==> config.mk <==
export PLATFORM = asap7
export DESIGN_NAME = lsu_flat
export DESIGN_NICKNAME = d
export VERILOG_FILES = /design/src/rtl/sisc_pkg.sv /design/src/rtl/lsu_if.sv /design/src/rtl/lsu_timer.sv /design/src/rtl/lsu.sv /design/src/flat_wrapper.sv
export SDC_FILE = /design/constraint.sdc
export NUM_CORES = 1
export LEC_CHECK = 0
export BUFFER_PORTS_ARGS = -buffer_cell BUFx2_ASAP7_75t_R
export CORE_UTILIZATION = 55
export CORNER = WC
export DETAILED_ROUTE_END_ITERATION = 8
export HOLD_SLACK_MARGIN = 12.0
export MAX_ROUTING_LAYER = M5
export PLACE_DENSITY = 0.94
export SYNTH_ARGS = -nofsm -noshare
export SYNTH_HDL_FRONTEND = slang
export SYNTH_SLANG_ARGS = --single-unit
==> constraint.sdc <==
# times in ps, capacitances in fF
create_clock -name clk -period 588 [get_ports clk]
set_input_delay 58.8 -clock clk [delete_from_list [all_inputs] [get_ports clk]]
set_output_delay 58.8 -clock clk [all_outputs]
set_load 1 [all_outputs]
==> src/rtl/sisc_pkg.sv <==
// sisc_pkg: shared state type and default widths for the SISC datapath
package sisc_pkg;
  localparam int SISC_ADDR_W = 16;
  localparam int SISC_DATA_W = 32;
  typedef enum logic [1:0] {IDLE, REQ, DONE} lsu_state_t;
endpackage

==> src/rtl/lsu_if.sv <==
// lsu_if: req/ack data-memory bus between the load/store unit and memory
interface lsu_if
  import sisc_pkg::*;
#(
  parameter int ADDR_W = SISC_ADDR_W,
  parameter int DATA_W = SISC_DATA_W
);
  logic              mem_req;
  logic              mem_we;
  logic [ADDR_W-1:0] mem_addr;
  logic [DATA_W-1:0] mem_wdata;
  logic              mem_ack;
  logic [DATA_W-1:0] mem_rdata;
  modport master (output mem_req, mem_we, mem_addr, mem_wdata, input mem_ack, mem_rdata);
  modport slave (input mem_req, mem_we, mem_addr, mem_wdata, output mem_ack, mem_rdata);
endinterface

==> src/rtl/lsu_timer.sv <==
// lsu_timer: 8-bit saturating wait counter, expired on the last allowed request cycle
module lsu_timer #(
  parameter int TIMEOUT = 15
) (
  input  logic clk,
  input  logic rst_f,
  input  logic i_clr,
  input  logic i_en,
  output logic o_expired
);
  logic [7:0] r_cnt;
  always_ff @(posedge clk or negedge rst_f)
    if (!rst_f) r_cnt <= '0;
    else r_cnt <= i_clr ? 8'd0 : (i_en && r_cnt != 8'hFF) ? r_cnt + 8'd1 : r_cnt;
  assign o_expired = r_cnt == 8'(TIMEOUT - 1);
endmodule

==> src/rtl/lsu.sv <==
// lsu: load/store unit turning one ctrl request into a req/ack memory access
module lsu
  import sisc_pkg::*;
#(
  parameter int ADDR_W  = SISC_ADDR_W,
  parameter int DATA_W  = SISC_DATA_W,
  parameter int TIMEOUT = 15
) (
  input  logic              clk,
  input  logic              rst_f,
  input  logic              start,
  input  logic              is_store,
  input  logic [ADDR_W-1:0] addr,
  input  logic [DATA_W-1:0] wdata,
  output logic              busy,
  output logic              done,
  output logic              err,
  output logic [DATA_W-1:0] rdata,
  lsu_if.master             mem
);
  lsu_state_t        r_state;
  logic              r_busy, r_done, r_err, r_req, r_we;
  logic [ADDR_W-1:0] r_addr;
  logic [DATA_W-1:0] r_wdata, r_rdata;
  logic              w_clr, w_en, w_expired;
  assign w_clr = r_state == IDLE;
  assign w_en  = r_state == REQ && !mem.mem_ack;
  lsu_timer #(.TIMEOUT(TIMEOUT)) u_timer (
    .clk       (clk),
    .rst_f     (rst_f),
    .i_clr     (w_clr),
    .i_en      (w_en),
    .o_expired (w_expired)
  );
  // An ack in the final timeout cycle takes priority over expiry
  always_ff @(posedge clk or negedge rst_f)
    if (!rst_f) begin
      r_state <= IDLE;
      r_busy  <= 1'b0;
      r_done  <= 1'b0;
      r_err   <= 1'b0;
      r_req   <= 1'b0;
      r_we    <= 1'b0;
      r_addr  <= '0;
      r_wdata <= '0;
      r_rdata <= '0;
    end else
      case (r_state)
        IDLE:
          if (start) begin
            r_state <= REQ;
            r_busy  <= 1'b1;
            r_req   <= 1'b1;
            r_we    <= is_store;
            r_addr  <= addr;
            r_wdata <= wdata;
          end
        REQ:
          if (mem.mem_ack || w_expired) begin
            r_state <= DONE;
            r_req   <= 1'b0;
            r_done  <= 1'b1;
            r_err   <= !mem.mem_ack;
            if (mem.mem_ack && !r_we) r_rdata <= mem.mem_rdata;
          end
        DONE: begin
          r_state <= IDLE;
          r_busy  <= 1'b0;
          r_done  <= 1'b0;
          r_err   <= 1'b0;
        end
        default: r_state <= IDLE;
      endcase
  assign busy          = r_busy;
  assign done          = r_done;
  assign err           = r_err;
  assign rdata         = r_rdata;
  assign mem.mem_req   = r_req;
  assign mem.mem_we    = r_we;
  assign mem.mem_addr  = r_addr;
  assign mem.mem_wdata = r_wdata;
endmodule

==> src/flat_wrapper.sv <==
// flat-port wrapper written by rule: the top's interface ports become plain ports
module lsu_flat import sisc_pkg::*;
#(
  parameter int ADDR_W  = SISC_ADDR_W,
  parameter int DATA_W  = SISC_DATA_W,
  parameter int TIMEOUT = 15
)
  (clk, rst_f, start, is_store, addr, wdata, busy, done, err, rdata, mem_mem_req, mem_mem_we, mem_mem_addr, mem_mem_wdata, mem_mem_ack, mem_mem_rdata);
  lsu_if #(.ADDR_W(ADDR_W), .DATA_W(DATA_W)) mem_i ();
  input  logic clk;
  input  logic rst_f;
  input  logic start;
  input  logic is_store;
  input  logic [ADDR_W-1:0] addr;
  input  logic [DATA_W-1:0] wdata;
  output logic busy;
  output logic done;
  output logic err;
  output logic [DATA_W-1:0] rdata;
  output wire logic [$bits(mem_i.mem_req)-1:0] mem_mem_req;
  output wire logic [$bits(mem_i.mem_we)-1:0] mem_mem_we;
  output wire logic [$bits(mem_i.mem_addr)-1:0] mem_mem_addr;
  output wire logic [$bits(mem_i.mem_wdata)-1:0] mem_mem_wdata;
  input wire logic [$bits(mem_i.mem_ack)-1:0] mem_mem_ack;
  input wire logic [$bits(mem_i.mem_rdata)-1:0] mem_mem_rdata;
  assign mem_mem_req = mem_i.mem_req;
  assign mem_mem_we = mem_i.mem_we;
  assign mem_mem_addr = mem_i.mem_addr;
  assign mem_mem_wdata = mem_i.mem_wdata;
  assign mem_i.mem_ack = mem_mem_ack;
  assign mem_i.mem_rdata = mem_mem_rdata;
  lsu #(.ADDR_W(ADDR_W), .DATA_W(DATA_W), .TIMEOUT(TIMEOUT)) u_core (.clk(clk), .rst_f(rst_f), .start(start), .is_store(is_store), .addr(addr), .wdata(wdata), .busy(busy), .done(done), .err(err), .rdata(rdata), .mem(mem_i));
endmodule
# --- Word level (Yosys, flattened, before mapping) ---
# Index checks and enable logic that the tools add are counted.
totals:
  ram_bits: 0
  register_bits: 95
  romBits: 0
  inputBits: 85
  latchBits: 0
  n_memories: 0
classes:
  n_addsub: 1
  div_mod_pow: 0
  reduce_logical: 17
  bitwise_logic: 0
  n_lt_le_gt_ge: 0
  mul: 0
  eq_ne: 6
  muxes: 13
  shift: 0
op_table:
  columns: ["op", "n"]
  rows:
  - ["8-bit 2-to-1 mux", 2]
  - ["8-bit by 1-bit adder with 8-bit output (second input constant)", 1]
  - ["8-bit by 4-bit equality test with 1-bit output (second input constant)", 1]
  - ["8-bit != test (second input constant)", 1]
  - ["1-bit one-hot mux with 2 select lines", 4]
  - ["2-bit AND reduction", 4]
  - ["2-bit nonzero test", 4]
  - ["3-bit AND reduction", 2]
  - ["1-bit 2-to-1 mux", 4]
  - ["2-bit 2-to-1 mux", 2]
  - ["2-bit != test (second input constant)", 2]
  - ["2-bit one-hot mux with 2 select lines", 1]
  - ["1-bit logical AND", 3]
  - ["2-bit by 1-bit equality test with 1-bit output (second input constant)", 1]
  - ["2-bit equality test (second input constant)", 1]
  - ["1-bit logical NOT", 2]
  - ["2-bit logical NOT", 1]
  - ["1-bit logical OR", 1]

# --- Logic depth before layout (Yosys ltp) ---
# Gate-level depths: netlist of run 1.
logic_depth:
  ltp_word: 5
  depth_mapped: 7
  mapped_depth_nobuf: 4

# --- Cells and area by module ---
# Synthesis of run 1 repeated with hierarchy kept, for this count alone.
hier_totals:
  hier_cells: 434
  hier_area_um2: 64.283
modules_own_cells:
  columns: ["mod", "area_per_inst_um2", "seq_area_each_um2", "cells_each", "n_inst"]
  rows:
  - ["lsu", 57.197, 32.980, 387, 1]
  - ["lsu_timer", 7.086, 3.033, 47, 1]

# --- Worst setup path after synthesis of run 1 ---
# OpenSTA, ideal clock, no wires.
synth_path:
  path_kind: "flip-flop to flip-flop"
  start: "register u_core.u_timer.r_cnt[1]"
  end: "register u_core.u_timer.r_cnt[6]"
  stages_incl_launch_ff: 6
  setup_slack_ps: 203.6
  period_less_slack_ps: 384.4
  arrival_time_ps: 372.4
  setup_ps: 11.9
  path_buffers: 1
  cell_sequence: "DFFASRHQNx1 BUFx6f OR3x1 OR5x1 OR4x1 AO21x2"
synth_between:
  elab_chain_cells: 3
  word_cells_on_any_way: 6
synth_rtl:
  columns: ["element", "line_no", "rtl"]
  rows:
  - ["start: declaration", "lsu_timer.sv:11", "logic [7:0] r_cnt;"]
  - ["start signal: assignment", "lsu_timer.sv:14", "else r_cnt <= i_clr ? 8'd0 : (i_en && r_cnt != 8'hFF) ? r_cnt + 8'd1 : r_cnt;"]
  - ["8-bit by 1-bit adder with 8-bit output or 8-bit != test (tied branches)", "lsu_timer.sv:14", null]
  - ["8-bit 2-to-1 mux or 1-bit logical AND (tied branches)", "lsu_timer.sv:14", null]
  - ["8-bit 2-to-1 mux or 2-bit nonzero test (tied branches)", null, null]
# Parallel ways exist; a longest one is shown, timed or not. The select of a mux whose other input is x is not followed.
# A chain may end at the register's enable or synchronous reset.

# --- Final worst setup path of run 1 ---
layout_path:
  start: "register u_core.r_state[0]"
  end: "register u_core.r_rdata[9] (netlist: u_core.rdata[9])"
layout_between:
  elab_chain_cells: 2
layout_rtl:
  columns: ["element", "line_no", "rtl"]
  rows:
  - ["start: declaration", "lsu.sv:21", "lsu_state_t r_state;"]
  - ["start signal: assignment", "lsu.sv:38", "r_state <= IDLE;"]
  - ["start signal: assignment", "lsu.sv:51", "r_state <= REQ;"]
  - ["start signal: assignment", "lsu.sv:60", "r_state <= DONE;"]
  - ["2-bit by 1-bit equality test with 1-bit output", "lsu.sv:48", "case (r_state)"]
  - ["3-bit AND reduction (no line)", null, null]
  - ["end signal: assignment", "lsu.sv:64", "if (mem.mem_ack && !r_we) r_rdata <= mem.mem_rdata;"]
  - ["end: declaration", "lsu.sv:24", "logic [DATA_W-1:0] r_wdata, r_rdata;"]
# Every way passes these cells.

==> results.md, run 1 <==
* Layout fillers at about 370
* Area of the multi-input gates at 19.6 um^2
* Actual slew at the worst max-slew pin at ~240 ps
* Clk_skew at about 15 ps
* Die Y at ~13 um
* Root Driver: BUFx2
* CTS tree: done
* # DRC at 0
* Async SR Flop Fraction at 100%
* Leak at about 880 nW
* Slowest stage delay, CP at 150 ps
* Crit. End Element: flop
* Most used DFF post-synth: DFFASRHQNx1
* Area Growth Syn to Fin at 47.9%
* Post-Place Worst Slack at roughly 110 ps
* Nets@finish at about 900
* Status: completed
* Placed inst area at about 79 um^2
* Vias per Instance at between 6 and 7
* Placed Cells at 750
* Routed WL at around 1800 um
* Detail Route Antenna Nets at 0
* Bufs on Longest Clock Path at 2
* Via count of the first global-routing pass at between 5000 and 6000
* Post-synth design cell area at between 60 and 70 um^2
* # Max-Cap Violations at 0
* Crit path cell chain: INVx2 > AND4x1 > BUFx6f > NOR2x1 > AO21x1
* Fraction of layout cells with a size suffix above 1 at between 40 and 50%
* Largest net degree at the start of global routing at between 50 and 60
* Cells after Synth at between 400 and 500
* Syn avg cell area at ~0.14 um^2
* CP required at between 600 and 700 ps
* Fmax at between 2000 and 2500 MHz
* ANT cells at 0
* TNS Setup at 0 ps
* CTS H-tree lvls at 3
* Num ports at 170
* Worst setup margin at between 90 and 100 ps
* Post-synthesis sequential area ratio at about 60%
* CP arrival at about 600 ps
* RD Place Congestion at about 0.62
* Register area at 36.0 um^2
* Flops & latches, synth at between 90 and 100
* Fin area at 91.0 um^2
* Die width at ~13 um
* Final hold vios at 0
* Fin util at a little over four fifths
* Final cell count without fillers at 907
* Post-CTS resize count at 0
* CP bufs+invs at 2
* Most frequent cell after synthesis: DFFASRHQNx1
* Synth warnings at 1
* Relative slew slack at about 25%
* CP Max Fanout at 22
* Final Max Tran Viols at 0
* Fin crit period at ~500 ps
* Rows at 38
* Crit path launch type: flop
* Dpl hpwl at between 1000 and 1500 um
* Core ar. at about 110 um^2
* Clock transition at path regs at a little under 80 ps
* Clock Sinks at 95
* Initial DRC count at around 130
* First-pass DRT Iterations at 4
* Total global routing overflow at 0
* Die ar. at around 160 um^2
* Crit share post-route at between 80 and 90%
* Final setup vio count at 0
* Cell taking the most area after synthesis: DFFASRHQNx1
* CTS Buf Count at 9
* VDD IR max at 3850 uV
* P per Cell Area at around 6700 nW/um^2
* First-pass GRT wire length at about 2700 um
* # port buffers at approximately 170
* Share of the synthesized area in the top cell type at around three fifths
* Family with the most delay on the worst path: simple AND/OR/NAND/NOR gates
* Top post-synthesis cells by count: DFFASRHQNx1, INVx1, AO21x1
* Worst-Skew Late Latency at around 110 ps
* RSZ-0062 raised after global routing: false
* Ranking of synthesized cells by area: DFFASRHQNx1, AO21x1, AND2x2, INVx1, NOR2x1
* Wire length per cell at between 1.5 and 2 um
* Total global-route track usage at 17.1%
* Via count at 5544
* Initial core utilization at 57.0%
* Post-synth cell types at 27
* Tightest Hold Check Type: input pin to flop
* Critical path class: flop to flop
* Slowest cell on the critical path: AND4x1
-- report_power, final --
group          switching, mW  internal [mW]  total (mW)
clock                 0.0506         0.0316      0.0821
sequential            0.0368          0.227       0.264
combinational          0.127          0.139       0.267
total                  0.214          0.398       0.613
-- cell families (layout without fill, tap and decap cells) --
group	after synthesis	count (layout)	synth area share (%)
DFF	95	95	58.5
buffers and inverters	115	426	9.66
AOI/OAI and AO/OA	96	96	14.4
other	1	95	0.0711
and+or+nand+nor	119	119	17.4
-- stage by stage --
step	hold slack, ps	power (mW)
CTS	13.9	0.599
floorplan	30.6	0.414
finish	19.5	0.613
global placement	83.3	0.503
detailed placement	86.6	0.510
global route	10.6	0.633
-- placed cells by master, fill, tap and decap left out, drive strengths merged, types with 3 or more instances in the layout --
cell type	instances
BUF	334
DFFASRHQN	95
TIEHI	95
INV	92
AO21	82
AND2	51
NOR2	39
OR3	6
OAI21	6
NAND2	5
AND3	5
OA211	4
OR4	4
AND4	3
-- area by class of cell --
cell class	count	share of cell area (%)
sequential	95	39.6
timing repair buffer	321	25.9
multi-input combinational	215	21.5
tie	95	4.57
inverter	89	4.31
tap	76	2.43
clock buffer	13	1.44
clock inverter	3	0.304
-- path summary, 6_finish.rpt --
| kind | start | endpoint | slack (ps) | depth (start not counted) |
|---|---|---|---|---|
| setup / recovery | u_core.r_state[0] | u_core.rdata[9] | 90 | 5 |
| setup reg to reg | u_core.r_state[0] | u_core.rdata[9] | 90 | 5 |
| hold / removal | mem_mem_rdata[13] | u_core.rdata[13] | 20 | 4 |
| hold reg to reg | u_core.mem.mem_req | u_core.mem.mem_req | 85 | 1 |
| max in group asynchronous | rst_f | u_core.rdata[7] | 376 | 4 |
| min in group asynchronous | rst_f | u_core.rdata[21] | 20 | 3 |
-- worst register-to-register path, stage by stage, from the launching register on --
cell and delay [ps]:
DFFASRHQNx1 147, INVx2 41, AND4x1 150, BUFx6f 86
NOR2x1 32, AO21x1 38
-- repair_timing --
item / in CTS / in global routing
endpoints found under the setup margin: 0 / 0
hold endpoints to repair: 145 / 22
setup buffers: 0 / 0
hold buffers: 119 / 22
-- sequential cells by signal, indices dropped and copies added, names as in the netlist --
name	cells
u_core.r_state	2
u_core.mem.mem_req	1
u_core.u_timer.r_cnt	8
u_core.mem.mem_addr	16
u_core.mem.mem_wdata	32
u_core.busy	1
u_core.rdata	32
u_core.mem.mem_we	1
u_core.done	1
u_core.err	1
-- layer usage --
| metal | vias up | track usage, % | wire length (um) |
|---|---|---|---|
| M7 | - | - | 0 |
| M6 | 0 | - | 0 |
| M5 | 0 | 3.92 | 74 |
| M4 | 96 | 4.78 | 242 |
| M3 | 564 | 27.7 | 896 |
| M2 | 2878 | 27.9 | 538 |
| M1 | 2006 | - | - |
Note: power is estimated with default switching activity, not from simulation.
==> run 2: changes to the inputs <==
Settings changed: CORE_UTILIZATION 55 to 51, PLACE_DENSITY 0.94 to 0.88.
Clock period 588 ps to 510 ps, I/O delays scaled along.
==> run 2 against run 1 <==
Combinational power is 12% higher. Register-to-register slack worse by 13 ps. Largest cell class unchanged. Cell area fell by 2.1%. Clock skew fell by 7.4 ps. Sequential share of layout area increased by 0.86 points. Utilization down 8.6 points. First-iteration DRC count fell by 21%. Largest power group is now sequential cells. Worst setup slack lost 13 ps. Die area increased by 6.6%.
==> results.md, run 2 (synthesis gave the netlist of run 1 again) <==
* Status: completed
* Num ports at 170 (unchanged)
* Hold_ws at 14.4 ps (-5.15 ps)
* Setup Buffers After CTS at 0 (unchanged)
* Dpl hpwl at 1030 um (-1.4%)
* P per Cell Area at 7790 nW/um^2 (+16%)
* Initial DRC count at 105 (-21%)
* Relative slew slack at 24.4% (-0.73 points)
* Initial core utilization at 52.3% (-4.7 points)
* Commonest non-fill, non-tap cell in the layout: BUFx2
* RR Startpoint: u_core.r_state[0]
* Rows at 40 (+5.3%)
* Fin crit period at 433 ps (-64.6 ps)
* Reg2Reg Capture Point: u_core.rdata[6]
* RD Place Congestion at 0.619 (about the same)
* Routed WL at 1580 um (-10%)
* Final hold vios at 0 (unchanged)
* First-pass GRT wire length at 2500 um (-7.3%)
* Worst R2R Path Depth at 5 (unchanged)
* CP Max Fanout at 40 (+82%)
* Placed inst area at 79.0 um^2 (-0.24%)
* Flop-to-flop setup slack at 77 ps (-13 ps)
* Most frequent cells in the layout: BUFx2, DFFASRHQNx1, TIEHIx1
* Actual slew at the worst max-slew pin at 242 ps (+2.34 ps)
* CTS tree: done
* # Max-Cap Violations at 0 (unchanged)
* Die Y at 13.0 um (+3.2%)
* Detail Route Antenna Nets at 0 (unchanged)
* Clock transition at path regs at 40 ps (-38 ps)
* CTS Buf Count at 9 (unchanged)
* Wire length per cell at 1.79 um (-7.4%)
* Vias per Instance at 5.97 (-2.3%)
* Crit share post-route at 84.9% (+0.28 points)
* RSZ-0062 raised after global routing: false
* Post-Place Worst Slack at 96.6 ps (-17.4 ps)
* Fin area at 89.1 um^2 (-2.1%)
* Tightest Hold Check Type: input pin to asynchronous set/reset pin
* Total global-route track usage at 15.2% (-2.0 points)
* VDD IR max at 5110 uV (+33%)
* Total global routing overflow at 0 (unchanged)
* First-pass DRT Iterations at 4 (unchanged)
* Worst-Skew Late Latency at 95 ps (-13 ps)
* Fmax at 2310 MHz (+15%)
* Die ar. at 169 um^2 (+6.6%)
* Root Driver: BUFx4
* Crit. End Element: flop
* Bufs on Longest Clock Path at 2 (unchanged)
* Largest net degree at the start of global routing at 65 (+20%)
* ANT cells at 0 (unchanged)
* Clock Sinks at 95 (unchanged)
* Leak at 846 nW (-3.4%)
* Nets@finish at 882 (-3.2%)
* Final setup vio count at 0 (unchanged)
* CP required at 597 ps (-90 ps)
* Setup crit end: u_core.rdata[6]
* Fraction of layout cells with a size suffix above 1 at 46.4% (-1.9 points)
* Area Growth Syn to Fin at 44.7%
* Post-CTS resize count at 0 (unchanged)
* Die width at 13.0 um (+3.2%)
* Core ar. at 118 um^2 (+9.0%)
* Final Max Tran Viols at 0 (unchanged)
* Setup crit start: u_core.r_state[0]
* Clk_skew at 7.31 ps (-7.39 ps)
* TNS Setup at 0 ps (unchanged)
* Worst setup margin at 76.8 ps (-13.4 ps)
* CTS H-tree lvls at 3 (unchanged)
* CP arrival at 520 ps (-76 ps)
* Crit path launch type: flop
* Critical path class: flop to flop
* # port buffers at 169 (unchanged)
* Via count of the first global-routing pass at 5171 (-1.5%)
* # DRC at 0 (unchanged)
* Via count at 5266 (-5.0%)
## run 2: worst min path at each step
| stage | start | cells after the start | slack (ps) | end |
|---|---|---|---|---|
| 2_1_floorplan | rst_f | 0 | 23 | u_core.busy |
| 3_3_place_gp | u_core.mem.mem_req | 1 | 83 | u_core.mem.mem_req |
| 3_5_place_dp | u_core.mem.mem_req | 1 | 87 | u_core.mem.mem_req |
| 4_1_cts | mem_mem_ack | 4 | 20 | u_core.r_state[0] |
| 5_1_grt | mem_mem_ack | 4 | 19 | u_core.r_state[0] |
| 6_report | rst_f | 2 | 14 | u_core.rdata[28] |
## run 2: timing repair
item / 4_1_cts / 5_1_grt
endpoints found under the setup margin: 0 / 0
hold buffers: 117 / 0
hold endpoints to repair: 147 / 0
## run 2: metal layers
metal | GRT usage [%] | wire length [um] | up-vias
M7 | - | 0 | -
M5 | 3.56 | 80 | 0
M6 | - | 0 | 0
M2 | 25.1 | 485 | 2742
M3 | 24.2 | 792 | 490
M1 | - | - | 1948
M4 | 4.19 | 219 | 86
## run 2: power by group
part / switching (mW) / internal (mW) / total [mW]
combinational: 0.140 / 0.157 / 0.298
clock: 0.0544 / 0.0389 / 0.0934
sequential: 0.0408 / 0.262 / 0.303
## run 2: worst max-delay path, stage by stage, from the launching register on
cell	delay, ps
DFFASRHQNx1	139
INVx2	38
AND4x1	91
BUFx6f	76
NOR2x1	33
AO21x1	37
## run 2: area by class of cell
type	count	area, um^2
clock buffers	14	1.41
flip-flops and latches	95	36.0
repair buffers	292	21.5
tie cells	95	4.16
inverters	89	3.92
well taps	80	2.33
multi-input cells	215	19.6
clock inverters	2	0.175
fillers	475	28.7
## run 2: stage by stage
stage	utilization [%]	power, mW	cells
after floorplan	-	0.477	520
after global placement	67.0	0.579	749
after detailed placement	67.0	0.585	749
after CTS	75.6	0.688	882
after global routing	75.6	0.720	882
final	75.6	0.694	882
==> run 3: changes to the inputs <==
Clock period 510 ps to 418 ps, I/O delays scaled along.
==> run 3 against run 2 <==
Utilization grew 0.36 points. Largest cell class unchanged. Flip-flop and latch count is the same. Fmax grew 6.1%. Critical endpoint is now u_core.rdata[2]. Critical path depth is the same. Power grew 21%.
==> results.md, run 3 (synthesis gave the netlist of run 1 again) <==
* Wire length per cell at 1.79 um (+0.14%)
* CTS tree: done
* Die Y at 13.0 um (unchanged)
* # DRC at 0 (unchanged)
* Rows at 40 (unchanged)
* Slowest stage delay, CP at 140 ps (about the same)
* Detail Route Antenna Nets at 0 (unchanged)
* Fin area at 89.5 um^2 (+0.47%)
* Crit. End Element: flop
* Root Driver: BUFx4
* Min-delay src: mem_mem_ack
* Bufs on Longest Clock Path at 2 (unchanged)
* Core ar. at 118 um^2 (unchanged)
* Largest net degree at the start of global routing at 50 (-23%)
* Routed wl M3 at 789 um (-0.38%)
* RD Place Congestion at 0.606 (-2.1%)
* Placed inst area at 79.4 um^2 (+0.52%)
* First-pass GRT wire length at 2470 um (-1.1%)
* TNS Setup at 0 ps (unchanged)
* Final hold vios at 0 (unchanged)
* Initial core utilization at 52.3% (unchanged)
* M2 wire length at 482 um (-0.62%)
* # Max-Cap Violations at 0 (unchanged)
* Crit path launch type: flop
* P per Cell Area at 9380 nW/um^2 (+20%)
* Post-Place Worst Slack at 33.8 ps (-62.8 ps)
* Total global-route track usage at 14.9% (-0.22 points)
* Tightest Hold Check Type: input pin to flop
* Final Max Tran Viols at 0 (unchanged)
* Die width at 13.0 um (unchanged)
* CP required at 505 ps (-92 ps)
* RR Startpoint: u_core.r_state[0]
* Fin crit period at 408 ps (-25.0 ps)
* CP Max Fanout at 39 (-2.5%)
* Num ports at 170 (unchanged)
* CTS H-tree lvls at 3 (unchanged)
* Setup crit start: u_core.r_state[0]
* Relative slew slack at 62.0% (+38 points)
* CTS Buf Count at 9 (unchanged)
* Clk_skew at 6.73 ps (-0.586 ps)
* Clock transition at path regs at 41 ps (about the same)
* First-pass DRT Iterations at 4 (unchanged)
* Critical path class: flop to flop
* Wire length on M4 at 231 um (+5.5%)
* Die ar. at 169 um^2 (unchanged)
* Crit share post-route at 97.7% (+13 points)
* CP bufs+invs at 2 (unchanged)
* VDD IR max at 6020 uV (+18%)
* Most frequent cells in the layout: BUFx2, DFFASRHQNx1, TIEHIx1
* Commonest non-fill, non-tap cell in the layout: BUFx2
* Total chip power at 0.839 mW (+21%)
* Cts hold-fix bufs at 119 (+1.7%)
* Initial DRC count at 113 (+7.6%)
* Setup Buffers After CTS at 0 (unchanged)
* Area Growth Syn to Fin at 45.4%
* Fraction of layout cells with a size suffix above 1 at 46.8% (+0.40 points)
* Fmax at 2450 MHz (+6.1%)
* Final setup vio count at 0 (unchanged)
* Routed WL at 1590 um (+0.82%)
* Total global routing overflow at 0 (unchanged)
* Family with the most delay on the worst path: flip-flops
* CP arrival at 495 ps (-25 ps)
* Via count of the first global-routing pass at 5139 (-0.62%)
* Worst-Skew Late Latency at 94 ps (about the same)
* # port buffers at 169 (unchanged)
* Vias per Instance at 5.93 (-0.73%)
* Actual slew at the worst max-slew pin at 122 ps (-120 ps)
* Status: completed
* Crit path cell chain: INVx2 > AND4x1 > BUFx5 > NOR2x1 > AO21x1
* Leak at 854 nW (+0.92%)
* Slowest cell on the critical path: DFFASRHQNx1
* Clock Sinks at 95 (unchanged)
* Nets@finish at 889 (+0.79%)
* Via count at 5263 (-0.057%)
* ANT cells at 0 (unchanged)
* RSZ-0062 raised after global routing: false
* Dpl hpwl at 1030 um (about the same)
* Worst setup margin at 9.75 ps (-67.0 ps)
run 3: changes by cell type in the layout (fill, tap and decap cells not counted), sizes merged:
cell,previous run,this run
BUF,306,311
INV,91,92
run 3: worst paths after layout:
path	endpoint	slack, ps	depth (start not counted)
setup / recovery	u_core.rdata[2]	10	5
hold / removal	u_core.r_state[0]	15	4
setup reg to reg	u_core.rdata[2]	10	5
hold reg to reg	u_core.mem.mem_req	87	1
max in group asynchronous	u_core.err	333	4
min in group asynchronous	u_core.rdata[22]	32	4
run 3: power breakdown:
part           switching, mW  internal (mW)
sequential            0.0494          0.320
clock                 0.0664         0.0387
combinational          0.172          0.193
run 3: per-layer routing:
layer  GRT usage, %  share of wire (%)
M2             24.3                 30
M3             23.9                 50
M4             3.92                 15
M5             4.05                5.5
M6                -                  0
M7                -                  0
run 3: final cells by class:
class / count / area, um^2
Tap cell: 80 / 2.33
Clock buffer: 12 / 1.14
Fill cell: 477 / 28.3
Timing Repair Buffer: 299 / 22.1
Tie cell: 95 / 4.16
Inverter: 89 / 3.92
Clock inverter: 3 / 0.248
Sequential cell: 95 / 36.0
Multi-Input combinational cell: 215 / 19.6
run 3: metrics by stage:
step	instances	util, %	hold WS [ps]
detailed placement	754	67.4	78.4
floorplan	520	-	13.6
global route	888	76.0	13.6
finish	888	76.0	15.0
global placement	754	67.4	78.0
CTS	888	76.0	13.9
run 3: worst register-to-register path: cells and delay by family (launching register included):
| kind | cells | stage delay [ps] |
|---|---|---|
| buf+inv | 2 | 116 |
| simple gates | 2 | 107 |
| compound gates | 1 | 38 |
| flops | 1 | 140 |
